This run uses the ASAP7 PDK with modified .lib files. The gates' delay, capacitance and power values were changed, so the results differ from those of the original ASAP7. The other PDK files (.lef, .gds, wire RC) are unchanged.

[config.mk]
export PLATFORM = asap7
export DESIGN_NAME = owm_byte_seq_flat
export DESIGN_NICKNAME = d
export VERILOG_FILES = /design/src/rtl/owm_byte_seq_if.sv /design/src/rtl/owm_byte_seq.sv /design/src/flat_wrapper.sv
export SDC_FILE = /design/constraint.sdc
export NUM_CORES = 1
export LEC_CHECK = 0
export ABC_AREA = 1
export BC_NLDM_LIB_FILES = /design/modified/asap7sc7p5t_AO_RVT_FF_nldm_211120.lib /design/modified/asap7sc7p5t_INVBUF_RVT_FF_nldm_220122.lib /design/modified/asap7sc7p5t_OA_RVT_FF_nldm_211120.lib /design/modified/asap7sc7p5t_SIMPLE_RVT_FF_nldm_211120.lib /design/modified/asap7sc7p5t_SEQ_RVT_FF_nldm_220123.lib
export CORE_MARGIN = 0.75
export CORE_UTILIZATION = 55
export CORNER = BC
export DETAILED_ROUTE_END_ITERATION = 10
export DONT_BUFFER_PORTS = 1
export PLACE_DENSITY_LB_ADDON = 0.05
export SYNTH_ARGS = -nofsm -noshare
export SYNTH_HDL_FRONTEND = slang
export SYNTH_SLANG_ARGS = --single-unit
[constraint.sdc]
# times in ps, capacitances in fF
create_clock -name clk -period 195 [get_ports clk]
set_input_delay 9.75 -clock clk [delete_from_list [all_inputs] [get_ports clk]]
set_output_delay 9.75 -clock clk [all_outputs]
set_load 10 [all_outputs]
[src/rtl/owm_byte_seq_if.sv]
// Purpose: command/response handshake plus sockit_owm register-bus bundle for owm_byte_seq.
// Latency: none, wires only.
// Backpressure: cmd_valid/cmd_ready on commands; responses are single-cycle pulses with no backpressure.
interface owm_byte_seq_if #(
    parameter int BWD = 32
);
    logic           cmd_valid;
    logic           cmd_ready;
    logic [1:0]     cmd_op;
    logic [7:0]     cmd_data;
    logic           rsp_valid;
    logic [7:0]     rsp_data;
    logic           rsp_presence;
    logic           rsp_err;
    logic           busy;
    logic           bus_ren;
    logic           bus_wen;
    logic           bus_adr;
    logic [BWD-1:0] bus_wdt;
    logic [BWD-1:0] bus_rdt;

    // Sequencer side: consumes commands and bus status, drives responses and the bus.
    modport master (
        input  cmd_valid, cmd_op, cmd_data, bus_rdt,
        output cmd_ready, rsp_valid, rsp_data, rsp_presence, rsp_err, busy,
               bus_ren, bus_wen, bus_adr, bus_wdt
    );

    // Environment side: command producer, response consumer and sockit_owm.
    modport slave (
        output cmd_valid, cmd_op, cmd_data, bus_rdt,
        input  cmd_ready, rsp_valid, rsp_data, rsp_presence, rsp_err, busy,
               bus_ren, bus_wen, bus_adr, bus_wdt
    );
endinterface

[src/rtl/owm_byte_seq.sv]
// Purpose: byte-level 1-wire command sequencer driving sockit_owm one bit slot at a time (optional slot timeout: OWM_SEQ_TIMEOUT_EN).
// Latency: 2 cycles + 3 cycles per bit + sockit_owm slot time; illegal op answers 2 cycles after accept.
// Backpressure: cmd_ready only in IDLE, commands offered while busy are dropped; rsp_valid is a 1-cycle pulse with no backpressure.
module owm_byte_seq #(
    parameter int BWD     = 32,
    parameter int TMO_CYC = 65535
) (
    input  logic          clk,
    input  logic          rst,
    owm_byte_seq_if.master io
);
    localparam logic [2:0] S_IDLE  = 3'd0;
    localparam logic [2:0] S_ISSUE = 3'd1;
    localparam logic [2:0] S_WAIT  = 3'd2;
    localparam logic [2:0] S_NEXT  = 3'd3;
    localparam logic [2:0] S_RESP  = 3'd4;

    localparam logic [1:0] OP_RST = 2'd0;
    localparam logic [1:0] OP_WR  = 2'd1;
    localparam logic [1:0] OP_RD  = 2'd2;
    localparam logic [1:0] OP_ILL = 2'd3;

    logic [2:0] state;
    logic [1:0] op_q;
    logic [7:0] data_q;
    logic [7:0] shreg;
    logic [2:0] bit_cnt;
    logic       armed;
    logic       presence;
    logic       slot_done;
    logic       last_slot;

`ifdef OWM_SEQ_TIMEOUT_EN
    logic [15:0] tmo;
`else
    logic [15:0] unused_tmo;
    assign unused_tmo = 16'(TMO_CYC);
`endif

    logic [BWD-3:0] unused_rdt;
    assign unused_rdt = {io.bus_rdt[BWD-1:4], io.bus_rdt[2:1]};

    // Control word for one slot: reset pulse, write slot carrying the bit, or write-1 slot for reads.
    function automatic logic [BWD-1:0] wdt_word(input logic [1:0] op, input logic bit_v);
        logic [7:0] b;
        case (op)
            OP_RST:  b = 8'h0A;
            OP_WR:   b = {7'b0000100, bit_v};
            default: b = 8'h09;
        endcase
        return {{(BWD-8){1'b0}}, b};
    endfunction

    assign io.bus_adr = 1'b0;
    // A slot is finished once CYC has been seen high and has dropped again.
    assign slot_done  = armed && !io.bus_rdt[3];
    // Reset and illegal ops are single-step; byte ops end after bit 7.
    assign last_slot  = (op_q == OP_RST) || (op_q == OP_ILL) || (bit_cnt == 3'd7);

    // Sequencer FSM; every output is registered and reflects the state being entered.
    always_ff @(posedge clk) begin
        if (rst) begin
            state           <= S_IDLE;
            io.cmd_ready    <= 1'b0;
            io.rsp_valid    <= 1'b0;
            io.rsp_data     <= 8'h00;
            io.rsp_presence <= 1'b0;
            io.rsp_err      <= 1'b0;
            io.busy         <= 1'b0;
            io.bus_ren      <= 1'b0;
            io.bus_wen      <= 1'b0;
            io.bus_wdt      <= '0;
            op_q            <= OP_RST;
            data_q          <= 8'h00;
            shreg           <= 8'h00;
            bit_cnt         <= 3'd0;
            armed           <= 1'b0;
            presence        <= 1'b0;
`ifdef OWM_SEQ_TIMEOUT_EN
            tmo             <= 16'd0;
`endif
        end else begin
            io.rsp_valid <= 1'b0;
            io.bus_wen   <= 1'b0;
            case (state)
                S_IDLE: begin
                    if (io.cmd_valid && io.cmd_ready) begin
                        op_q         <= io.cmd_op;
                        data_q       <= io.cmd_data;
                        bit_cnt      <= 3'd0;
                        shreg        <= 8'h00;
                        presence     <= 1'b0;
                        io.cmd_ready <= 1'b0;
                        io.busy      <= 1'b1;
                        // Illegal ops skip the bus and are answered from NEXT.
                        if (io.cmd_op == OP_ILL) begin
                            state <= S_NEXT;
                        end else begin
                            state      <= S_ISSUE;
                            io.bus_wen <= 1'b1;
                            io.bus_wdt <= wdt_word(io.cmd_op, io.cmd_data[0]);
                        end
                    end else begin
                        io.cmd_ready <= 1'b1;
                    end
                end
                S_ISSUE: begin
                    armed      <= 1'b0;
`ifdef OWM_SEQ_TIMEOUT_EN
                    tmo        <= 16'(TMO_CYC);
`endif
                    io.bus_ren <= 1'b1;
                    state      <= S_WAIT;
                end
                S_WAIT: begin
                    if (io.bus_rdt[3]) begin
                        armed <= 1'b1;
                    end
                    // Completion wins over a timeout expiring in the same cycle.
                    if (slot_done) begin
                        if (op_q == OP_RST) presence <= ~io.bus_rdt[0];
                        if (op_q == OP_RD)  shreg    <= {io.bus_rdt[0], shreg[7:1]};
                        io.bus_ren <= 1'b0;
                        state      <= S_NEXT;
                    end
`ifdef OWM_SEQ_TIMEOUT_EN
                    else if (tmo == 16'd0) begin
                        io.bus_ren      <= 1'b0;
                        io.rsp_valid    <= 1'b1;
                        io.rsp_err      <= 1'b1;
                        io.rsp_data     <= 8'h00;
                        io.rsp_presence <= 1'b0;
                        state           <= S_RESP;
                    end else begin
                        tmo <= tmo - 16'd1;
                    end
`endif
                end
                S_NEXT: begin
                    if (last_slot) begin
                        io.rsp_valid    <= 1'b1;
                        io.rsp_data     <= (op_q == OP_RD) ? shreg : 8'h00;
                        io.rsp_presence <= (op_q == OP_RST) && presence;
                        io.rsp_err      <= (op_q == OP_ILL);
                        state           <= S_RESP;
                    end else begin
                        bit_cnt    <= bit_cnt + 3'd1;
                        io.bus_wen <= 1'b1;
                        io.bus_wdt <= wdt_word(op_q, data_q[bit_cnt + 3'd1]);
                        state      <= S_ISSUE;
                    end
                end
                S_RESP: begin
                    io.rsp_data     <= 8'h00;
                    io.rsp_presence <= 1'b0;
                    io.rsp_err      <= 1'b0;
                    io.busy         <= 1'b0;
                    io.cmd_ready    <= 1'b1;
                    state           <= S_IDLE;
                end
                default: begin
                    state <= S_IDLE;
                end
            endcase
        end
    end
endmodule

[src/flat_wrapper.sv]
// flat-port wrapper written by rule: the top's interface ports become plain ports
module owm_byte_seq_flat 
#(
    parameter int BWD     = 32,
    parameter int TMO_CYC = 65535
)
  (clk, rst, io_cmd_valid, io_cmd_op, io_cmd_data, io_bus_rdt, io_cmd_ready, io_rsp_valid, io_rsp_data, io_rsp_presence, io_rsp_err, io_busy, io_bus_ren, io_bus_wen, io_bus_adr, io_bus_wdt);
  owm_byte_seq_if #(.BWD(BWD)) io_i ();
  input  logic clk;
  input  logic rst;
  input wire logic [$bits(io_i.cmd_valid)-1:0] io_cmd_valid;
  input wire logic [$bits(io_i.cmd_op)-1:0] io_cmd_op;
  input wire logic [$bits(io_i.cmd_data)-1:0] io_cmd_data;
  input wire logic [$bits(io_i.bus_rdt)-1:0] io_bus_rdt;
  output wire logic [$bits(io_i.cmd_ready)-1:0] io_cmd_ready;
  output wire logic [$bits(io_i.rsp_valid)-1:0] io_rsp_valid;
  output wire logic [$bits(io_i.rsp_data)-1:0] io_rsp_data;
  output wire logic [$bits(io_i.rsp_presence)-1:0] io_rsp_presence;
  output wire logic [$bits(io_i.rsp_err)-1:0] io_rsp_err;
  output wire logic [$bits(io_i.busy)-1:0] io_busy;
  output wire logic [$bits(io_i.bus_ren)-1:0] io_bus_ren;
  output wire logic [$bits(io_i.bus_wen)-1:0] io_bus_wen;
  output wire logic [$bits(io_i.bus_adr)-1:0] io_bus_adr;
  output wire logic [$bits(io_i.bus_wdt)-1:0] io_bus_wdt;
  assign io_i.cmd_valid = io_cmd_valid;
  assign io_i.cmd_op = io_cmd_op;
  assign io_i.cmd_data = io_cmd_data;
  assign io_i.bus_rdt = io_bus_rdt;
  assign io_cmd_ready = io_i.cmd_ready;
  assign io_rsp_valid = io_i.rsp_valid;
  assign io_rsp_data = io_i.rsp_data;
  assign io_rsp_presence = io_i.rsp_presence;
  assign io_rsp_err = io_i.rsp_err;
  assign io_busy = io_i.busy;
  assign io_bus_ren = io_i.bus_ren;
  assign io_bus_wen = io_i.bus_wen;
  assign io_bus_adr = io_i.bus_adr;
  assign io_bus_wdt = io_i.bus_wdt;
  owm_byte_seq #(.BWD(BWD), .TMO_CYC(TMO_CYC)) u_core (.clk(clk), .rst(rst), .io(io_i));
endmodule
[asap7_excerpts/config.mk]
# From asap7/config.mk (excerpt)
# The design's config.mk overrides what is set with ?=.
export DONT_USE_CELLS          = *x1p*_ASAP7* *xp*_ASAP7*
export DONT_USE_CELLS          += SDF* ICG*
export IO_PLACER_H             ?= M4
export IO_PLACER_V             ?= M5
export MIN_ROUTING_LAYER       ?= M2
export MIN_CLK_ROUTING_LAYER   ?= M4
export MAX_ROUTING_LAYER       ?= M7
[asap7_excerpts/tech.lef]
# From asap7/lef/asap7_tech_1x_201209.lef (excerpt)
LAYER M2
  TYPE ROUTING ;
  DIRECTION HORIZONTAL ;
  WIDTH 0.018 ;
  PITCH 0.045 0.036 ;
END M2
LAYER M3
  TYPE ROUTING ;
  DIRECTION VERTICAL ;
  PITCH 0.036 ;
  WIDTH 0.018 ;
END M3
LAYER M4
  TYPE ROUTING ;
  DIRECTION HORIZONTAL ;
  PITCH 0.048 ;
  WIDTH 0.024 ;
END M4
LAYER M5
  TYPE ROUTING ;
  DIRECTION VERTICAL ;
  PITCH 0.048 ;
  WIDTH 0.024 ;
END M5
LAYER M6
  TYPE ROUTING ;
  DIRECTION HORIZONTAL ;
  PITCH 0.064 ;
  WIDTH 0.032 ;
END M6
LAYER M7
  TYPE ROUTING ;
  DIRECTION VERTICAL ;
  PITCH 0.064 ;
  WIDTH 0.032 ;
  TYPE ROUTING ;
  DIRECTION VERTICAL ;
END M7
# From asap7/lef/asap7sc7p5t_28_R_1x_220121a.lef (excerpt)
SITE asap7sc7p5t
  CLASS CORE ;
  SIZE 0.054 BY 0.270 ;
END asap7sc7p5t
[asap7_excerpts/setRC.tcl]
# From asap7/setRC.tcl (excerpt)
# kohm/um and fF/um, for estimates until the routed wires are extracted.
set_layer_rc -layer M2 -resistance 4.62311E-02 -capacitance 1.84542E-01
set_layer_rc -layer M3 -resistance 3.63251E-02 -capacitance 1.53955E-01
set_layer_rc -layer M4 -resistance 2.03083E-02 -capacitance 1.89434E-01
set_layer_rc -layer M5 -resistance 1.93005E-02 -capacitance 1.71593E-01
set_layer_rc -layer M6 -resistance 1.18619E-02 -capacitance 1.76146E-01
set_layer_rc -layer M7 -resistance 1.25311E-02 -capacitance 1.47030E-01
set_wire_rc -signal -resistance 3.23151E-02 -capacitance 1.73323E-01
set_wire_rc -clock -resistance 5.13971E-02 -capacitance 1.44549E-01
[asap7_excerpts/modified/cells.lib]
/* Modified .lib (not the original ASAP7 values) */
/* Excerpt of the modified library that the flow read. It holds, for a selection of cell families,
   the type with the most instances after synthesis (run 1). Some cells of the worst setup path
   after layout (run 1) are included. Some of that path's arcs have their delay table, with only the
   index points near the path's slews and loads. The other tables are samples, cut to their first
   index points. All files have the units and conditions of the first. Everything else is left out.
   */
/* /design/modified/asap7sc7p5t_AO_RVT_FF_nldm_211120.lib (modified) */
library (asap7sc7p5t_AO_RVT_FF_nldm_211120) {
  delay_model : table_lookup;
  capacitive_load_unit (1,ff);
  leakage_power_unit : "1pW";
  time_unit : "1ps";
  voltage_unit : "1V";
  nom_voltage : 0.77;
  lu_table_template (delay_template_7x7_x1) {
    variable_1 : input_net_transition;
    variable_2 : total_output_net_capacitance;
  }
  cell (AOI21x1_ASAP7_75t_R) {
    area : 0.11664;
    leakage_power () {
      value : 88.0639;
    }
    pin (Y) {
      direction : output;
      function : "(!A1 * !B) + (!A2 * !B)";
      timing () {
        related_pin : "A2";
        timing_sense : negative_unate;
        timing_type : combinational;
        cell_rise (delay_template_7x7_x1) {
          index_1 ("10, 20, 40");
          index_2 ("0.36, 0.72");
          values ( \
            "11.4154, 12.8999", \
            "13.8105, 15.5592", \
            "17.2775, 19.3847" \
          );
        }
      }
    }
    pin (A1) {
      direction : input;
      capacitance : 0.843057;
    }
    pin (A2) {
      direction : input;
      capacitance : 0.741044;
    }
    pin (B) {
      direction : input;
      capacitance : 0.844302;
    }
  }
}
/* /design/modified/asap7sc7p5t_INVBUF_RVT_FF_nldm_220122.lib (modified) */
library (asap7sc7p5t_INVBUF_RVT_FF_nldm_211120) {
  lu_table_template (delay_template_7x7_x1) {
    variable_1 : input_net_transition;
    variable_2 : total_output_net_capacitance;
  }
  power_lut_template (power_template_7x7_x1) {
    variable_1 : input_transition_time;
    variable_2 : total_output_net_capacitance;
  }
  cell (BUFx2_ASAP7_75t_R) {
    area : 0.0729;
    leakage_power () {
      value : 169.608;
    }
    pin (Y) {
      direction : output;
      function : "A";
      internal_power () {
        related_pin : "A";
        rise_power (power_template_7x7_x1) {
          index_1 ("5, 10");
          index_2 ("1.44, 2.88, 5.76");
          values ( \
            "0.263609, 0.275639, 0.288407", \
            "0.255719, 0.266194, 0.278349" \
          );
        }
      }
    }
    pin (A) {
      direction : input;
      capacitance : 0.450093;
    }
  }
  cell (BUFx3_ASAP7_75t_R) {
    area : 0.08748;
    pin (Y) {
      direction : output;
      function : "A";
      timing () {
        related_pin : "A";
        timing_sense : positive_unate;
        timing_type : combinational;
        cell_fall (delay_template_7x7_x1) {
          index_1 ("10, 20, 40");
          index_2 ("2.88, 5.76, 11.52");
          values ( \
            "15.5548, 18.2915, 23.1391", \
            "18.6661, 21.408, 26.2685", \
            "23.4254, 26.2889, 31.2451" \
          );
        }
      }
    }
    pin (A) {
      direction : input;
      capacitance : 0.54094;
    }
  }
  cell (BUFx6f_ASAP7_75t_R) {
    area : 0.1458;
    pin (Y) {
      direction : output;
      function : "A";
      timing () {
        related_pin : "A";
        timing_sense : positive_unate;
        timing_type : combinational;
        cell_rise (delay_template_7x7_x1) {
          index_1 ("10, 20, 40, 80");
          index_2 ("2.88, 5.76, 11.52, 23.04");
          values ( \
            "12.8828, 14.5898, 17.5309, 22.9778", \
            "15.4433, 17.1701, 20.1239, 25.6039", \
            "18.9512, 20.7264, 23.7543, 29.2323", \
            "23.5006, 25.3811, 28.5101, 33.9967" \
          );
        }
      }
    }
    pin (A) {
      direction : input;
      capacitance : 1.03986;
    }
  }
  cell (INVx1_ASAP7_75t_R) {
    area : 0.04374;
    leakage_power () {
      value : 52.8382;
    }
    pin (Y) {
      direction : output;
      function : "!A";
    }
    pin (A) {
      direction : input;
      capacitance : 0.64953;
    }
  }
  cell (INVx4_ASAP7_75t_R) {
    area : 0.08748;
    pin (Y) {
      direction : output;
      function : "!A";
      timing () {
        related_pin : "A";
        timing_sense : negative_unate;
        timing_type : combinational;
        cell_fall (delay_template_7x7_x1) {
          index_1 ("10, 20, 40");
          index_2 ("2.88, 5.76, 11.52");
          values ( \
            "7.94252, 10.9629, 15.8066", \
            "9.98214, 13.9221, 19.9919", \
            "12.49, 17.8126, 25.9129" \
          );
        }
      }
    }
    pin (A) {
      direction : input;
      capacitance : 2.46364;
    }
  }
}
/* /design/modified/asap7sc7p5t_OA_RVT_FF_nldm_211120.lib (modified) */
library (asap7sc7p5t_OA_RVT_FF_nldm_211120) {
  lu_table_template (delay_template_7x7_x1) {
    variable_1 : input_net_transition;
    variable_2 : total_output_net_capacitance;
  }
  cell (OA21x2_ASAP7_75t_R) {
    area : 0.10206;
    leakage_power () {
      value : 209.556;
    }
    pin (Y) {
      direction : output;
      function : "(A1 * B) + (A2 * B)";
    }
    pin (A1) {
      direction : input;
      capacitance : 0.599806;
    }
    pin (A2) {
      direction : input;
      capacitance : 0.629035;
    }
    pin (B) {
      direction : input;
      capacitance : 0.617231;
    }
  }
  cell (OAI21x1_ASAP7_75t_R) {
    area : 0.11664;
    pin (Y) {
      direction : output;
      function : "(!A1 * !A2) + (!B)";
      timing () {
        related_pin : "A2";
        timing_sense : negative_unate;
        timing_type : combinational;
        cell_rise (delay_template_7x7_x1) {
          index_1 ("10, 20");
          index_2 ("1.44, 2.88");
          values ( \
            "11.5576, 15.5645", \
            "13.8216, 18.1535" \
          );
        }
      }
    }
    pin (A1) {
      direction : input;
      capacitance : 1.20203;
    }
    pin (A2) {
      direction : input;
      capacitance : 1.04655;
    }
    pin (B) {
      direction : input;
      capacitance : 1.33752;
    }
  }
}
/* /design/modified/asap7sc7p5t_SIMPLE_RVT_FF_nldm_211120.lib (modified) */
library (asap7sc7p5t_SIMPLE_RVT_FF_nldm_250407) {
  lu_table_template (delay_template_7x7) {
    variable_1 : input_net_transition;
    variable_2 : total_output_net_capacitance;
  }
  power_lut_template (power_template_7x7) {
    variable_1 : input_transition_time;
    variable_2 : total_output_net_capacitance;
  }
  cell (AND2x2_ASAP7_75t_R) {
    area : 0.08748;
    cell_leakage_power : 120.634;
    leakage_power () {
      value : 120.634;
    }
    pin (Y) {
      direction : output;
      function : "(A * B)";
      timing () {
        related_pin : "A";
        timing_sense : positive_unate;
        timing_type : combinational;
        cell_rise (delay_template_7x7) {
          index_1 ("5, 10");
          index_2 ("1.44, 2.88, 5.76");
          values ( \
            "20.3771, 23.8663, 29.8851", \
            "21.7372, 25.2231, 31.234" \
          );
        }
      }
    }
    pin (A) {
      direction : input;
      capacitance : 0.458077;
    }
    pin (B) {
      direction : input;
      capacitance : 0.467379;
    }
  }
  cell (NAND2x1_ASAP7_75t_R) {
    area : 0.08748;
    cell_leakage_power : 143.125;
    leakage_power () {
      value : 143.125;
    }
    pin (Y) {
      direction : output;
      function : "(!A) + (!B)";
      internal_power () {
        related_pin : "B";
        rise_power (power_template_7x7) {
          index_1 ("5, 10");
          index_2 ("0.72, 1.44");
          values ( \
            "0.455826, 0.498365", \
            "0.41574, 0.452647" \
          );
        }
      }
    }
    pin (A) {
      direction : input;
      capacitance : 0.830815;
    }
    pin (B) {
      direction : input;
      capacitance : 0.832023;
    }
  }
  cell (NAND2x2_ASAP7_75t_R) {
    area : 0.1458;
    pin (Y) {
      direction : output;
      function : "(!A) + (!B)";
      timing () {
        related_pin : "B";
        timing_sense : negative_unate;
        timing_type : combinational;
        cell_rise (delay_template_7x7) {
          index_1 ("5, 10, 20");
          index_2 ("5.76, 11.52");
          values ( \
            "13.3034, 21.5795", \
            "15.0351, 23.3664", \
            "18.6373, 26.9961" \
          );
        }
      }
    }
    pin (A) {
      direction : input;
      capacitance : 1.6163;
    }
    pin (B) {
      direction : input;
      capacitance : 1.71076;
    }
  }
  cell (NOR2x1_ASAP7_75t_R) {
    area : 0.08748;
    cell_leakage_power : 63.3046;
    leakage_power () {
      value : 63.3046;
    }
    pin (Y) {
      direction : output;
      function : "(!A * !B)";
      timing () {
        related_pin : "A";
        timing_sense : negative_unate;
        timing_type : combinational;
        cell_rise (delay_template_7x7) {
          index_1 ("5, 10, 20");
          index_2 ("0.72, 1.44, 2.88");
          values ( \
            "9.26698, 11.8471, 16.8934", \
            "10.9315, 13.594, 18.6655", \
            "13.076, 16.2504, 21.8857" \
          );
        }
      }
    }
    pin (A) {
      direction : input;
      capacitance : 0.795291;
    }
    pin (B) {
      direction : input;
      capacitance : 0.806059;
    }
  }
  cell (OR4x1_ASAP7_75t_R) {
    area : 0.10206;
    cell_leakage_power : 93.5574;
    leakage_power () {
      value : 93.5574;
    }
    pin (Y) {
      direction : output;
      function : "(A) + (B) + (C) + (D)";
      timing () {
        related_pin : "A";
        timing_sense : positive_unate;
        timing_type : combinational;
        cell_rise (delay_template_7x7) {
          index_1 ("5, 10");
          index_2 ("0.72, 1.44");
          values ( \
            "12.9891, 15.671", \
            "14.8451, 17.5302" \
          );
        }
      }
    }
    pin (A) {
      direction : input;
      capacitance : 0.479559;
    }
    pin (B) {
      direction : input;
      capacitance : 0.447961;
    }
    pin (C) {
      direction : input;
      capacitance : 0.447004;
    }
    pin (D) {
      direction : input;
      capacitance : 0.460223;
    }
  }
  cell (TIELOx1_ASAP7_75t_R) {
    area : 0.04374;
    cell_leakage_power : 2.44173;
    leakage_power () {
      value : 2.44173;
    }
    pin (L) {
      direction : output;
      function : "0";
    }
  }
}
/* /design/modified/asap7sc7p5t_SEQ_RVT_FF_nldm_220123.lib (modified) */
library (asap7sc7p5t_SEQ_RVT_FF_nldm_220123) {
  lu_table_template (delay_template_7x7) {
    variable_1 : input_net_transition;
    variable_2 : total_output_net_capacitance;
  }
  power_lut_template (passive_power_template_7x1) {
    variable_1 : input_transition_time;
  }
  cell (DFFHQNx1_ASAP7_75t_R) {
    area : 0.2916;
    leakage_power () {
      value : 322.494;
    }
    pin (QN) {
      direction : output;
      function : "IQN";
      timing () {
        related_pin : "CLK";
        timing_sense : non_unate;
        timing_type : rising_edge;
        cell_fall (delay_template_7x7) {
          index_1 ("20, 40, 80");
          index_2 ("1.44, 2.88, 5.76");
          values ( \
            "44.0364, 50.3854, 60.1335", \
            "48.3497, 54.6973, 64.4452", \
            "54.041, 60.385, 70.1416" \
          );
        }
      }
    }
    pin (CLK) {
      direction : input;
      capacitance : 0.469809;
      internal_power () {
        when : "(!D * !QN)";
        fall_power (passive_power_template_7x1) {
          index_1 ("5, 10, 20");
          values ( \
            "0.912422, 0.905057, 0.898503" \
          );
        }
      }
    }
    pin (D) {
      direction : input;
      capacitance : 0.559215;
    }
    ff (IQN,IQNN) {
      clocked_on : "CLK";
      next_state : "!D";
    }
  }
}
The following results are with the modified .lib, not the original.
=== After elaboration in Yosys (flattened, before gate mapping) ===
Index checks and enable logic that the tools add are counted.

* Bits in registers: 73
* Latch bits: 0
* RAM bits: 0
* Memory bits (read-only): 0
* Input port bits: 45
* Output and inout port bits: 48
* Memories kept: 0

* $add $sub $neg: 1
* Multiply operators: 0
* Divide/modulo/power cells: 0
* $lt $le $gt $ge: 1
* Eq/ne operators: 18
* Shifts and indexed selects: 0
* Muxes and demuxes: 44
* Bitwise operators: 2
* Reduce and logical (&&, ||, !) cells: 25

{| class="wikitable"
|+ Operators by type and width
! kind !! count
|-
| $mux 32 || 3
|-
| $pmux 32 s2 || 1
|-
| $mux 8 || 5
|-
| $pmux 8 s2 || 2
|-
| $pmux 1 s2 || 8
|-
| $mux 3 || 5
|-
| $mux 1 || 14
|-
| $pmux 3 s4 || 1
|-
| $reduce_and 2->1 || 6
|-
| $reduce_and 4->1 || 3
|-
| $ne 2x1->1 const B || 5
|-
| $reduce_bool 2->1 || 5
|-
| $pmux 2 s2 || 2
|-
| $eq 2x2->1 const B || 3
|-
| $eq 3x2->1 const B || 2
|-
| $eq 3x3->1 const B || 2
|-
| $ne 2x2->1 const B || 3
|-
| $pmux 3 s2 || 1
|-
| $eq 2x1->1 const B || 2
|-
| $logic_not 2->1 || 2
|-
| $lt 3x4->1 const B || 1
|-
| $add 3x1->3 const B || 1
|-
| $bmux 1 s3 || 1
|-
| $eq 3x1->1 const B || 1
|-
| other kinds (8) || 12
|}

=== Depth between registers and ports, before layout ===
Gate-level depths: netlist (run 1).

* Depth in word-level cells: 6
* Depth in mapped cells: 9

=== Least setup slack after synthesis (run 1) ===
No wires, ideal clock.

* Path type: reg2reg
* From: register, netlist name u_core.io.cmd_ready
* To: register u_core.presence
* Library setup time: 16.3 ps
* Data arrival time: 203.9 ps
* Data required time: 178.7 ps
* Path slack: -25.1 ps
* Stages on the path, launching flop included: 9
* Period minus slack after synthesis: 220.1 ps
* Cell sequence: DFFHQNx1 > INVx4 > NAND2x2 > INVx3 > NAND2x2 > INVx5 > OAI21x1 > NOR3x1 > NOR2x2

* Longest elaborated chain between the ends: 3

{| class="wikitable"
|+ Ends and longest elaborated chain
! item !! line !! text
|-
| $logic_and 1x1->1 || owm_byte_seq.sv:87 || <nowiki>if (io.cmd_valid && io.cmd_ready) begin</nowiki>
|-
| $ne 2x1->1 (no source line) || n/a ||
|-
| $reduce_and 4->1 (no source line) || n/a ||
|-
| end signal: assignment || owm_byte_seq.sv:121 || <nowiki>if (op_q == OP_RST) presence <= ~io.bus_rdt[0];</nowiki>
|-
| end: declaration || owm_byte_seq.sv:29 || <nowiki>logic presence;</nowiki>
|}

Every way passes these cells.
A chain may end at the register's enable or synchronous reset.

=== Worst setup path in the final report (run 1) ===
* From: register u_core.state[1]
* To: register u_core.shreg[7]

* Longest elaborated chain between the ends: 3
* Elaborated cells between the ends (all ways): 8
* Those cells by class: 4 x eq/ne; 1 x mux; 3 x reduce/logical

{| class="wikitable"
|+ Ends and longest elaborated chain
! item !! line !! text
|-
| start: declaration || owm_byte_seq.sv:23 || <nowiki>logic [2:0] state;</nowiki>
|-
| start signal: assignment || owm_byte_seq.sv:63 || <nowiki>state <= S_IDLE;</nowiki>
|-
| start signal: assignment || owm_byte_seq.sv:97 || <nowiki>state <= S_NEXT;</nowiki>
|-
| start signal: assignment || owm_byte_seq.sv:99 || <nowiki>state <= S_ISSUE;</nowiki>
|-
| $eq 3x2->1 / $logic_not 3->1 (equally long branches) || owm_byte_seq.sv:85 || <nowiki>case (state)</nowiki>
|-
| $ne 2x1->1 (no source line) / $reduce_bool 2->1 (equally long branches) || n/a ||
|-
| $reduce_and 4->1 (no source line) || n/a ||
|-
| end signal: assignment || owm_byte_seq.sv:122 || <nowiki>if (op_q == OP_RD) shreg <= {io.bus_rdt[0], shreg[7:1]};</nowiki>
|-
| end: declaration || owm_byte_seq.sv:26 || <nowiki>logic [7:0] shreg;</nowiki>
|}

Parallel ways exist; a longest one is shown, timed or not.

=== Use of the excerpt's cells after synthesis (run 1) ===
{| class="wikitable"
|+ Instances and area
! library cell !! count !! total area (µm²)
|-
| INVx1 || 48 || 2.100
|-
| DFFHQNx1 || 44 || 12.830
|-
| BUFx2 || 39 || 2.843
|-
| NAND2x1 || 36 || 3.149
|-
| NOR2x1 || 25 || 2.187
|-
| OA21x2 || 19 || 1.939
|-
| AOI21x1 || 18 || 2.100
|-
| OAI21x1 || 18 || 2.100
|-
| OR4x1 || 11 || 1.123
|-
| AND2x2 || 8 || 0.700
|-
| NAND2x2 || 4 || 0.583
|-
| INVx4 || 2 || 0.175
|-
| BUFx6f || 1 || 0.146
|-
| BUFx3 || 1 || 0.087
|-
| TIELOx1 || 1 || 0.044
|-
| other types (12) || 34 || 4.068
|-
| total || 309 || 36.173
|}

=== Cell delays on the worst setup path of the routed design (run 1) ===
With extracted wires. A load is pins plus wire; the timer also models wire resistance, so a delay can differ from the table's value at that load.

* Path type: reg2reg
* Launch clock arrival: 37.8 ps

{| class="wikitable"
|+ Arcs
! library cell !! pins !! transitions !! input wire delay (ps) !! input transition (ps) !! fanout !! output load (fF) !! arc delay (ps)
|-
| DFFHQNx1 || CLK to QN || rise to fall || 0.0 || 26.6 || 2 || 1.86 || 47.2
|-
| BUFx3 || A to Y || fall to fall || 0.1 || 21.9 || 2 || 3.10 || 19.2
|-
| NAND3x2 || B to Y || fall to rise || 0.3 || 9.2 || 2 || 3.13 || 14.1
|-
| INVx4 || A to Y || rise to fall || 0.2 || 20.8 || 2 || 2.70 || 9.8
|-
| NAND2x2 || B to Y || fall to rise || 0.2 || 11.6 || 4 || 6.45 || 16.3
|-
| INVx5 || A to Y || rise to fall || 0.6 || 27.1 || 2 || 1.91 || 8.7
|-
| OAI21x1 || A2 to Y || fall to rise || 0.2 || 10.5 || 3 || 2.87 || 15.6
|-
| BUFx6f || A to Y || rise to rise || 0.3 || 29.0 || 8 || 9.62 || 20.4
|-
| OAI21x1 || A2 to Y || rise to fall || 1.3 || 14.9 || 1 || 0.83 || 8.6
|-
| AOI21x1 || A2 to Y || fall to rise || 0.1 || 14.3 || 1 || 0.66 || 13.7
|}

* Data arrival time: 214.6 ps
* Data required time: 220.4 ps
* Path slack: 5.8 ps

The following results are with the modified .lib, not the original.
==> key figures, run 1 <==
Clock network
  – Clock Latency Late Sink: approximately 38 ps
  – Clk root buf: BUFx2
  – Sink Count: 44
  – Max clock buf depth: 2
  – CTS clk-pin slew, worst paths: around 27 ps
  – Clock tree from TritonCTS: done
  – TritonCTS Buffers: 5
  – CTS H-tree lvls: 2

Cells and area
  – Antenna Cells: 0
  – Final net count: 408
  – Area Overhead vs Synth: 15.7%
  – Final Core Density: 0.660
  – Layout cell share with drive strength beyond 1: 0.331

Synthesis
  – Synth top area share: 0.355
  – Adder-Cell Fraction of Synth Area: 0
  – XOR/XNOR share of the synthesized area: 0
  – Commonest cells post-synth: INVx1, DFFHQNx1, BUFx2
  – Cell Area, Synth: 36.2 um^2
  – Synth unique cells: 27
  – Simple-Gate Fraction of Synth Area: 0.285
  – Largest family of logic cells by synthesized area: simple AND/OR/NAND/NOR gates
  – Yosys warns: 1
  – Synth area leaders: DFFHQNx1, NAND2x1, BUFx2, NOR2x1, AOI21x1
  – Synth async-reset ratio: 0
  – Synth area leader: DFFHQNx1
  – Mean area per synthesized cell: 0.117 um^2
  – Count leader, synth: INVx1
  – Synth Register Bits: 44
  – Fraction of the mapped netlist area in compound gates: 0.206
  – Ys flop type: DFFHQNx1
  – Post-synthesis sequential area ratio: 0.355
  – Mapped Cells: a little over 300

Worst setup path
  – Worst path required time: 220 ps
  – CP endpoint kind: flip-flop
  – Critical path depth: 9
  – CP Max Fanout: 8
  – CP Data Arrival Time: around 210 ps
  – WS Path Type: flip-flop to flip-flop
  – Max stage delay on crit path: 47 ps
  – CP delay by family, top: buffers and inverters
  – CP max stage cell: DFFHQNx1
  – CP bufs+invs: 4
  – Critical path, cell by cell: BUFx3, NAND3x2, INVx4, NAND2x2, INVx5, OAI21x1, BUFx6f, OAI21x1, AOI21x1
  – Worst R2R Path Depth: 9
  – Critical Path Start Type: flip-flop
  – CP most frequent cell: OAI21x1

Place
  – DP HPWL: 473 um
  – IO Port Bufs: 0
  – Pre-CTS setup slack: 5.71 ps
  – Final estimated routing congestion in global placement: around 0.53

Detailed routing
  – DRT iter0 DRCs: 17
  – WL M4: 45 um
  – M3 Routed Length: 309 um
  – Routed WL: 616 um
  – DR vias/cell: 5.86
  – Wirelength per Cell: 1.46 um
  – Initial DRT Pass Iterations: 2
  – Via count: 2467
  – Final ANT Viol Nets: 0
  – M2 wire length: 226 um
  – Post-route DRC: 0

Floorplanning
  – Die width: 9.61 um
  – DIE AREA: 92.3 um^2
  – # IOs: 93
  – Starting Density: 0.570
  – FP Rows: 29
  – Die Y: 9.61 um
  – Placeable Area: between 60 and 70 um^2

Timing
  – Worst Max-Slew Pin Slew: between 90 and 100 ps
  – RSZ-0062 raised after global routing: true
  – Skew final: between 2 and 3 ps
  – Tcrit/Tclk final: 0.970
  – Final setup viols: 0
  – Max Clk Rate: 5290 MHz
  – Hold slack: 2.28 ps
  – Slew headroom: 0.712
  – Minimum clock period: about 190 ps
  – Final Hold Fails: 0
  – Post-route setup slack: 5.79 ps
  – Max Slew Vio Count: 0

Global route
  – Most Used Layer, Global Route: M3
  – Global-route track usage on M3: 0.192
  – M4 usage: 0.0292
  – Largest net degree at the start of global routing: 20
  – First-pass GRT wire length: just over 1000 um
  – Overall Global Routing Usage: 0.0898
  – Vias in the first global route: 2437
  – Total gr overflow: 0
  – M2 global-route usage: 0.183

Hold path
  – Cell count of the worst hold path: 3
  – Hold WC Path Type: input port to flip-flop

Pwr
  – Worst IR Drop VDD: 5.31 mV
  – PD cells: 24100 nW/um^2
  – Leakage: approximately 50 nW

Status
  – Status: finished clean

Flow run
  – Max-Cap Viols: 0
-- worst min-delay path, cell delays in order --
cell and delay [ps]:
BUFx2 11, OA211x2 22, BUFx2 13
-- where the power goes --
part / total [mW] / internal (mW) / switching (mW)
Clock: 0.155 / 0.0580 / 0.0974
Combinational: 0.366 / 0.166 / 0.199
Sequential: 0.488 / 0.475 / 0.0139
Total: 1.01 / 0.699 / 0.311
-- cells by family (layout without fill, tap and decap cells) --
kind of cell / Yosys count / in the layout
and+or+nand+nor: 104 / 104
buffers and inverters: 93 / 118
AOI/OAI and AO/OA: 67 / 67
DFF: 44 / 44
other: 1 / 30
-- cell usage in the layout (no fill, tap or decap), drive strengths merged, types with 6 or more instances in the layout --
master and n:
AOI21 18, OR2 6, BUF 65, OAI21 18, OR4 11, OA21 19
OA211 7, INV 53, TIELO 30, AND2 8, NAND2 40, DFFHQN 44
NOR2 27
-- routing by layer --
metal	part of all wire	up-vias
M1	-	1017
M2	0.37	1285
M3	0.50	122
M4	0.073	43
M5	0.054	0
M6	0	0
M7	0	-
-- final timing paths --
check	from	slack [ps]	to
setup reg to reg	u_core.state[1]	6	u_core.shreg[7]
hold reg to reg	u_core.io.bus_wdt[3]	44	u_core.io.bus_wdt[3]
hold / removal	io_cmd_data[6]	2	u_core.data_q[6]
setup / recovery	u_core.state[1]	6	u_core.shreg[7]
-- final cells by class --
type	instances	area, um^2
clock buffers	6	0.467
clock inverters	1	0.0583
fillers	380	21.6
inverters	52	2.48
multi-input cells	171	17.8
flip-flops and latches	44	12.8
well taps	58	1.69
tie cells	30	1.31
repair buffers	59	5.18
-- per-stage QoR --
stage / power (mW) / setup TNS (ps) / std cells / cell area, um^2
floorplan: 0.803 / -116 / 338 / 37.5
global placement: 0.845 / 0 / 388 / 39.4
detailed placement: 0.846 / 0 / 388 / 39.4
CTS: 1.01 / 0 / 419 / 41.6
global route: 1.04 / -2.46 / 421 / 41.8
finish: 1.01 / 0 / 421 / 41.8
-- sequential cells by signal, summed over array words and instances, names as in the netlist --
signal,cells
u_core.io.bus_wen,1
u_core.bit_cnt,3
u_core.op_q,2
u_core.io.rsp_presence,1
u_core.io.rsp_data,8
u_core.io.rsp_valid,1
u_core.state,3
u_core.io.cmd_ready,1
u_core.io.bus_wdt,3
u_core.io.bus_ren,1
u_core.armed,1
u_core.shreg,8
u_core.io.busy,1
u_core.presence,1
u_core.data_q,8
u_core.io.rsp_err,1
-- what timing repair did --
item	4_1_cts	5_1_grt
setup endpoints to repair	0	17
hold endpoints to repair	32	1
gates resized for setup	0	2
hold buffers	24	1
setup buffers	0	1
No activity file was read; power rests on OpenSTA's default activity.
==> run 2, diff against run 1 <==
--- a/config.mk
+++ b/config.mk
@@ -6,6 +6,7 @@
 export NUM_CORES = 1
 export LEC_CHECK = 0
 export ABC_AREA = 1
+export ABC_CLOCK_PERIOD_IN_PS = 184
 export BC_NLDM_LIB_FILES = /design/modified/asap7sc7p5t_AO_RVT_FF_nldm_211120.lib /design/modified/asap7sc7p5t_INVBUF_RVT_FF_nldm_220122.lib /design/modified/asap7sc7p5t_OA_RVT_FF_nldm_211120.lib /design/modified/asap7sc7p5t_SIMPLE_RVT_FF_nldm_211120.lib /design/modified/asap7sc7p5t_SEQ_RVT_FF_nldm_220123.lib
 export CORE_MARGIN = 0.75
 export CORE_UTILIZATION = 55
==> constraint.sdc (replaced) <==
# times in ps, capacitances in fF
create_clock -name clk -period 184 [get_ports clk]
set_input_delay 9.2 -clock clk [delete_from_list [all_inputs] [get_ports clk]]
set_output_delay 9.2 -clock clk [all_outputs]
set_load 10 [all_outputs]
The following results are with the modified .lib, not the original.
==> key figures, run 2 (synthesized netlist as in run 1, its figures left out) <==
Worst setup path
  – CP Data Arrival Time: 214 ps (about the same)
  – CP endpoint kind: flip-flop
  – Critical Path Start Type: flip-flop
  – R2r setup slk: -2 ps (-8 ps)
  – Worst path required time: 212 ps (-8 ps)
  – Reg2Reg Launch Point: u_core.op_q[0]
  – Critical path launch point: u_core.op_q[0]
  – WS Path Type: flip-flop to flip-flop
  – CP Max Fanout: 5 (-3)

Detailed routing
  – Initial DRT Pass Iterations: 4 (+2)
  – Wirelength per Cell: 1.46 um (-0.27%)
  – Routed WL: 661 um (+7.3%)
  – Post-route DRC: 0 (unchanged)
  – DRT iter0 DRCs: 34 (+17)
  – DR vias/cell: 5.77 (-1.6%)
  – Final ANT Viol Nets: 0 (unchanged)
  – Via count: 2612 (+5.9%)

Place
  – Dpl cell area: 40.6 um^2 (+3.1%)
  – DP Cell Count: 404 (+4.1%)
  – Final estimated routing congestion in global placement: 0.547 (+3.9%)
  – DP HPWL: 490 um (+3.6%)
  – IO Port Bufs: 0 (unchanged)

Floorplanning
  – Die width: 9.61 um (unchanged)
  – Starting Density: 0.570 (unchanged)
  – Die Y: 9.61 um (unchanged)
  – FP Rows: 29 (unchanged)
  – DIE AREA: 92.3 um^2 (unchanged)
  – Placeable Area: 63.4 um^2 (unchanged)
  – # IOs: 93 (unchanged)

Timing
  – Hold slack: -37.9 ps (-40.2 ps)
  – Max Slew Vio Count: 0 (unchanged)
  – Worst Max-Slew Pin Slew: 92.6 ps (+0.310 ps)
  – Slew headroom: 0.711 (-0.000968)
  – Skew final: 3.15 ps (+0.180 ps)
  – Max Clk Rate: 5380 MHz (+1.7%)
  – Tcrit/Tclk final: 1.01 (+0.0405)
  – Final Hold Fails: 19 (+19)
  – Minimum clock period: 186 ps (-3.22 ps)
  – Post-route setup slack: -1.98 ps (-7.78 ps)
  – RSZ-0062 raised after global routing: true
  – Final setup viols: 1 (+1)

Cells and area
  – Area Overhead vs Synth: 27.0%
  – Antenna Cells: 0 (unchanged)
  – Top flop regs: u_core.data_q (8), u_core.io.rsp_data (8), u_core.shreg (8)
  – Commonest cells after routing, fill and taps aside: BUFx3, INVx1, DFFHQNx1
  – Finished Layout Cells: 453 (+7.6%)
  – Fill cells: 360 (-5.3%)
  – Commonest non-fill, non-tap cell in the layout: BUFx3
  – Final net count: 439 (+7.6%)
  – Layout cell share with drive strength beyond 1: 0.415 (+0.0846)
  – Fin area: 45.9 um^2 (+9.8%)

Global route
  – Total gr overflow: 0 (unchanged)
  – Vias in the first global route: 2511 (+3.0%)
  – Overall Global Routing Usage: 0.0927 (+0.00285)
  – First-pass GRT wire length: 1070 um (+4.3%)
  – Largest net degree at the start of global routing: 21 (+5.0%)

Status
  – Status: finished with violations
  – Violated checks: negative hold slack, negative setup slack

Clock network
  – CTS clk-pin slew, worst paths: 26 ps (about the same)
  – Clock tree from TritonCTS: done
  – CTS H-tree lvls: 2 (unchanged)
  – Sink Count: 44 (unchanged)
  – Clock Latency Late Sink: 38 ps (about the same)
  – Max clock buf depth: 2 (unchanged)
  – TritonCTS Buffers: 5 (unchanged)
  – Clk root buf: BUFx2

Pwr
  – PD cells: 25300 nW/um^2 (+4.7%)
  – Leakage: 58.6 nW (+20%)
  – Worst IR Drop VDD: 5.51 mV (+3.6%)

Hold path
  – Hold WC Path Type: input port to flip-flop
  – HP Start: rst

Flow run
  – Max-Cap Viols: 0 (unchanged)
==> run 2: cell type report <==
| type | instances | area (um^2) | area share |
|---|---|---|---|
| clock buffers | 8 | 0.685 | 0.0149 |
| inverters | 52 | 2.54 | 0.0552 |
| multi-input cells | 172 | 18.9 | 0.412 |
| flip-flops and latches | 44 | 12.8 | 0.279 |
| well taps | 58 | 1.69 | 0.0368 |
| tie cells | 30 | 1.31 | 0.0286 |
| repair buffers | 89 | 7.95 | 0.173 |
==> run 2: what timing repair did <==
action | CTS | global route
gates resized for setup | 3 | 24
setup buffers | 3 | 8
hold endpoints to repair | 32 | 21
pin swaps | 6 | 23
hold buffers | 28 | 2
cloned | 0 | 1
endpoints found under the setup margin | 16 | 33
==> run 2: final timing paths <==
kind	endpoint	cells past startpoint
setup / recovery	u_core.io.rsp_data[5]	8
hold reg to reg	u_core.io.bus_wdt[3]	1
setup reg to reg	u_core.io.rsp_data[5]	8
hold / removal	u_core.io.rsp_data[2]	1
==> run 2: per-stage QoR <==
stage / utilization / power [mW] / TNS [ps] / hold slack (ps) / setup WS [ps]
final: 0.724 / 1.16 / -1.98 / -37.9 / -1.98
after floorplan: - / 0.855 / -342 / 20.9 / -36.1
after CTS: 0.689 / 1.13 / -4.92 / -38.5 / -2.49
after global routing: 0.724 / 1.19 / -70.6 / -40.6 / -7.19
after global placement: 0.640 / 0.922 / -33.9 / 6.11 / -2.96
after detailed placement: 0.640 / 0.922 / -43.3 / 6.30 / -3.75
==> run 2: critical path: stages, from the launching register on <==
cell and delay (ps):
DFFHQNx1 49, INVx1 15, NAND2x1 12, NAND2x2 11
BUFx3 14, NOR2x2 10, BUFx6f 17, OR4x1 35
AOI21x1 13
==> run 2: report_power, final <==
group,total (mW),leakage (nW),switching (mW),internal [mW]
sequential,0.518,15.4,0.0150,0.503
combinational,0.451,42.2,0.225,0.227
clock,0.192,0.890,0.103,0.0882
total,1.16,58.6,0.343,0.818
==> run 2: metal layers <==
metal | up-vias | wire length [um] | GRT usage
M3 | 139 | 319 | 0.184
M2 | 1349 | 242 | 0.202
M6 | 0 | 0 | 0
M7 | - | 0 | 0
M1 | 1079 | - | -
M4 | 45 | 60 | 0.0297
M5 | 0 | 38 | 0.0363
==> run 3, diff against run 2 <==
--- a/config.mk
+++ b/config.mk
@@ -11,9 +11,11 @@
 export CORE_MARGIN = 0.75
 export CORE_UTILIZATION = 55
 export CORNER = BC
+export CTS_CLUSTER_DIAMETER = 30
 export DETAILED_ROUTE_END_ITERATION = 10
 export DONT_BUFFER_PORTS = 1
-export PLACE_DENSITY_LB_ADDON = 0.05
+export MAX_ROUTING_LAYER = M5
+export PLACE_DENSITY = 0.7
 export SYNTH_ARGS = -nofsm -noshare
 export SYNTH_HDL_FRONTEND = slang
 export SYNTH_SLANG_ARGS = --single-unit
The following results are with the modified .lib, not the original.
==> key figures, run 3 (synthesized netlist as in run 1, its figures left out) <==
Status
  – Status: finished with violations
  – Violated checks: negative setup slack

Worst setup path
  – Worst path required time: 210 ps (-2 ps)
  – Critical path launch point: u_core.op_q[0]
  – R2r setup slk: -4 ps (-2 ps)
  – Critical Path Start Type: flip-flop
  – Worst R2R Path Depth: 7 (-1)
  – Worst R2R End: u_core.io.rsp_data[4]
  – CP Max Fanout: 10 (+5)
  – CP Data Arrival Time: 214 ps (about the same)
  – Reg2Reg Launch Point: u_core.op_q[0]
  – CP endpoint kind: flip-flop
  – WS Path Type: flip-flop to flip-flop

Place
  – DP HPWL: 465 um (-5.2%)
  – DP Cell Count: 393 (-2.7%)
  – Pre-CTS setup slack: -7.29 ps (-3.54 ps)
  – Dpl cell area: 39.7 um^2 (-2.1%)
  – IO Port Bufs: 0 (unchanged)
  – Final estimated routing congestion in global placement: 0.572 (+4.6%)

Timing
  – Max Slew Vio Count: 0 (unchanged)
  – RSZ-0062 raised after global routing: true
  – Post-route setup slack: -3.99 ps (-2.01 ps)
  – Skew final: 3.39 ps (+0.243 ps)
  – Minimum clock period: 188 ps (+2.01 ps)
  – Max Clk Rate: 5320 MHz (-1.1%)
  – Setup TNS: -22.4 ps (-20.4 ps)
  – Final Hold Fails: 0 (-19)
  – Final setup viols: 12 (+11)
  – Hold slack: 1.92 ps (+39.8 ps)
  – Slew headroom: 0.713 (+0.00223)
  – Tcrit/Tclk final: 1.02 (+0.0109)
  – Worst Max-Slew Pin Slew: 91.8 ps (-0.714 ps)

Cells and area
  – Layout cell share with drive strength beyond 1: 0.377 (-0.0382)
  – Final net count: 427 (-2.7%)
  – Finished Layout Cells: 440 (-2.9%)
  – Commonest cells after routing, fill and taps aside: INVx1, DFFHQNx1, BUFx2, BUFx3, NAND2x1
  – Area Overhead vs Synth: 20.4%
  – Antenna Cells: 0 (unchanged)
  – Final Core Density: 0.687 (-0.0375)
  – Fill cells: 368 (+2.2%)
  – Commonest non-fill, non-tap cell in the layout: INVx1
  – Top flop regs: u_core.data_q (8), u_core.io.rsp_data (8), u_core.shreg (8)
  – Fin area: 43.6 um^2 (-5.2%)

Pwr
  – Total power: 1.09 mW (-5.7%)
  – Leakage: 52.4 nW (-11%)
  – PD cells: 25100 nW/um^2 (-0.54%)
  – Worst IR Drop VDD: 5.28 mV (-4.2%)

Clock network
  – Sink Count: 44 (unchanged)
  – CTS H-tree lvls: 2 (unchanged)
  – CTS clk-pin slew, worst paths: 28 ps (+2 ps)
  – Max clock buf depth: 2 (unchanged)
  – Clk root buf: BUFx2
  – TritonCTS Buffers: 5 (unchanged)
  – Clock tree from TritonCTS: done
  – Clock Latency Late Sink: 39 ps (about the same)

Detailed routing
  – DR vias/cell: 5.60 (-2.9%)
  – DRT iter0 DRCs: 23 (-32%)
  – Initial DRT Pass Iterations: 2 (-2)
  – Routed WL: 621 um (-6.1%)
  – Final ANT Viol Nets: 0 (unchanged)
  – Post-route DRC: 0 (unchanged)
  – Wirelength per Cell: 1.41 um (-3.3%)
  – Via count: 2464 (-5.7%)

Hold path
  – Hold WC Path Type: input port to flip-flop
  – Worst min-delay path endpoint: u_core.presence
  – Cell count of the worst hold path: 4 (+3)
  – HP Start: io_bus_rdt[0]

Global route
  – Overall Global Routing Usage: 0.117 (+0.0241)
  – First-pass GRT wire length: 1050 um (-2.2%)
  – Largest net degree at the start of global routing: 21 (unchanged)
  – Total gr overflow: 0 (unchanged)
  – Vias in the first global route: 2515 (+0.16%)

Floorplanning
  – DIE AREA: 92.3 um^2 (unchanged)
  – Die Y: 9.61 um (unchanged)
  – Placeable Area: 63.4 um^2 (unchanged)
  – Die width: 9.61 um (unchanged)
  – Starting Density: 0.570 (unchanged)
  – FP Rows: 29 (unchanged)
  – # IOs: 93 (unchanged)

Flow run
  – Max-Cap Viols: 0 (unchanged)
run 3: layer usage:
metal | routed length (um) | share of wire | up-vias | track usage
M7 | 0 | 0 | - | -
M1 | - | - | 1055 | -
M3 | 310 | 0.50 | 109 | 0.188
M4 | 44 | 0.071 | 43 | 0.0247
M2 | 230 | 0.37 | 1257 | 0.184
M6 | 0 | 0 | 0 | -
M5 | 36 | 0.058 | 0 | 0.0396
run 3: cell type report:
cell class              count  area [um^2]  area share
flip-flops and latches     44         12.8       0.295
clock inverters             2        0.146     0.00335
well taps                  58         1.69      0.0388
clock buffers               5        0.365     0.00837
inverters                  52         2.48      0.0569
tie cells                  30         1.31      0.0301
multi-input cells         171         18.1       0.416
repair buffers             78         6.62       0.152
run 3: how the worst max path moves through the flow:
stage / slack [ps] / to / cells after the start
final: -4 / u_core.io.rsp_data[4] / 7
after global routing: -9 / u_core.io.bus_wdt[0] / 9
after CTS: -3 / u_core.io.bus_wdt[0] / 9
after detailed placement: -7 / u_core.io.rsp_data[5] / 7
after global placement: -8 / u_core.io.rsp_data[4] / 7
after floorplan: -36 / u_core.presence / 8
run 3: worst max-delay path: stages, from the launching register on:
cell and delay (ps):
DFFHQNx1 54, INVx1 13, NAND2x1 13, NAND2x1 13
OAI21x1 22, NAND2x2 20, OR2x2 27, AOI21x1 11
run 3: repair_timing:
action,CTS,global route
endpoints found under the hold margin,35,25
resized for setup,2,5
gates cloned,0,0
pin swaps,10,18
setup endpoints to repair,16,34
setup buffers,2,4
hold buffers,28,7
run 3: report_power, final:
| part | internal, mW | total, mW | leakage (nW) | switching [mW] |
|---|---|---|---|---|
| logic | 0.197 | 0.413 | 36.4 | 0.216 |
| clock network | 0.0531 | 0.163 | 0.583 | 0.110 |
| registers | 0.503 | 0.519 | 15.4 | 0.0154 |
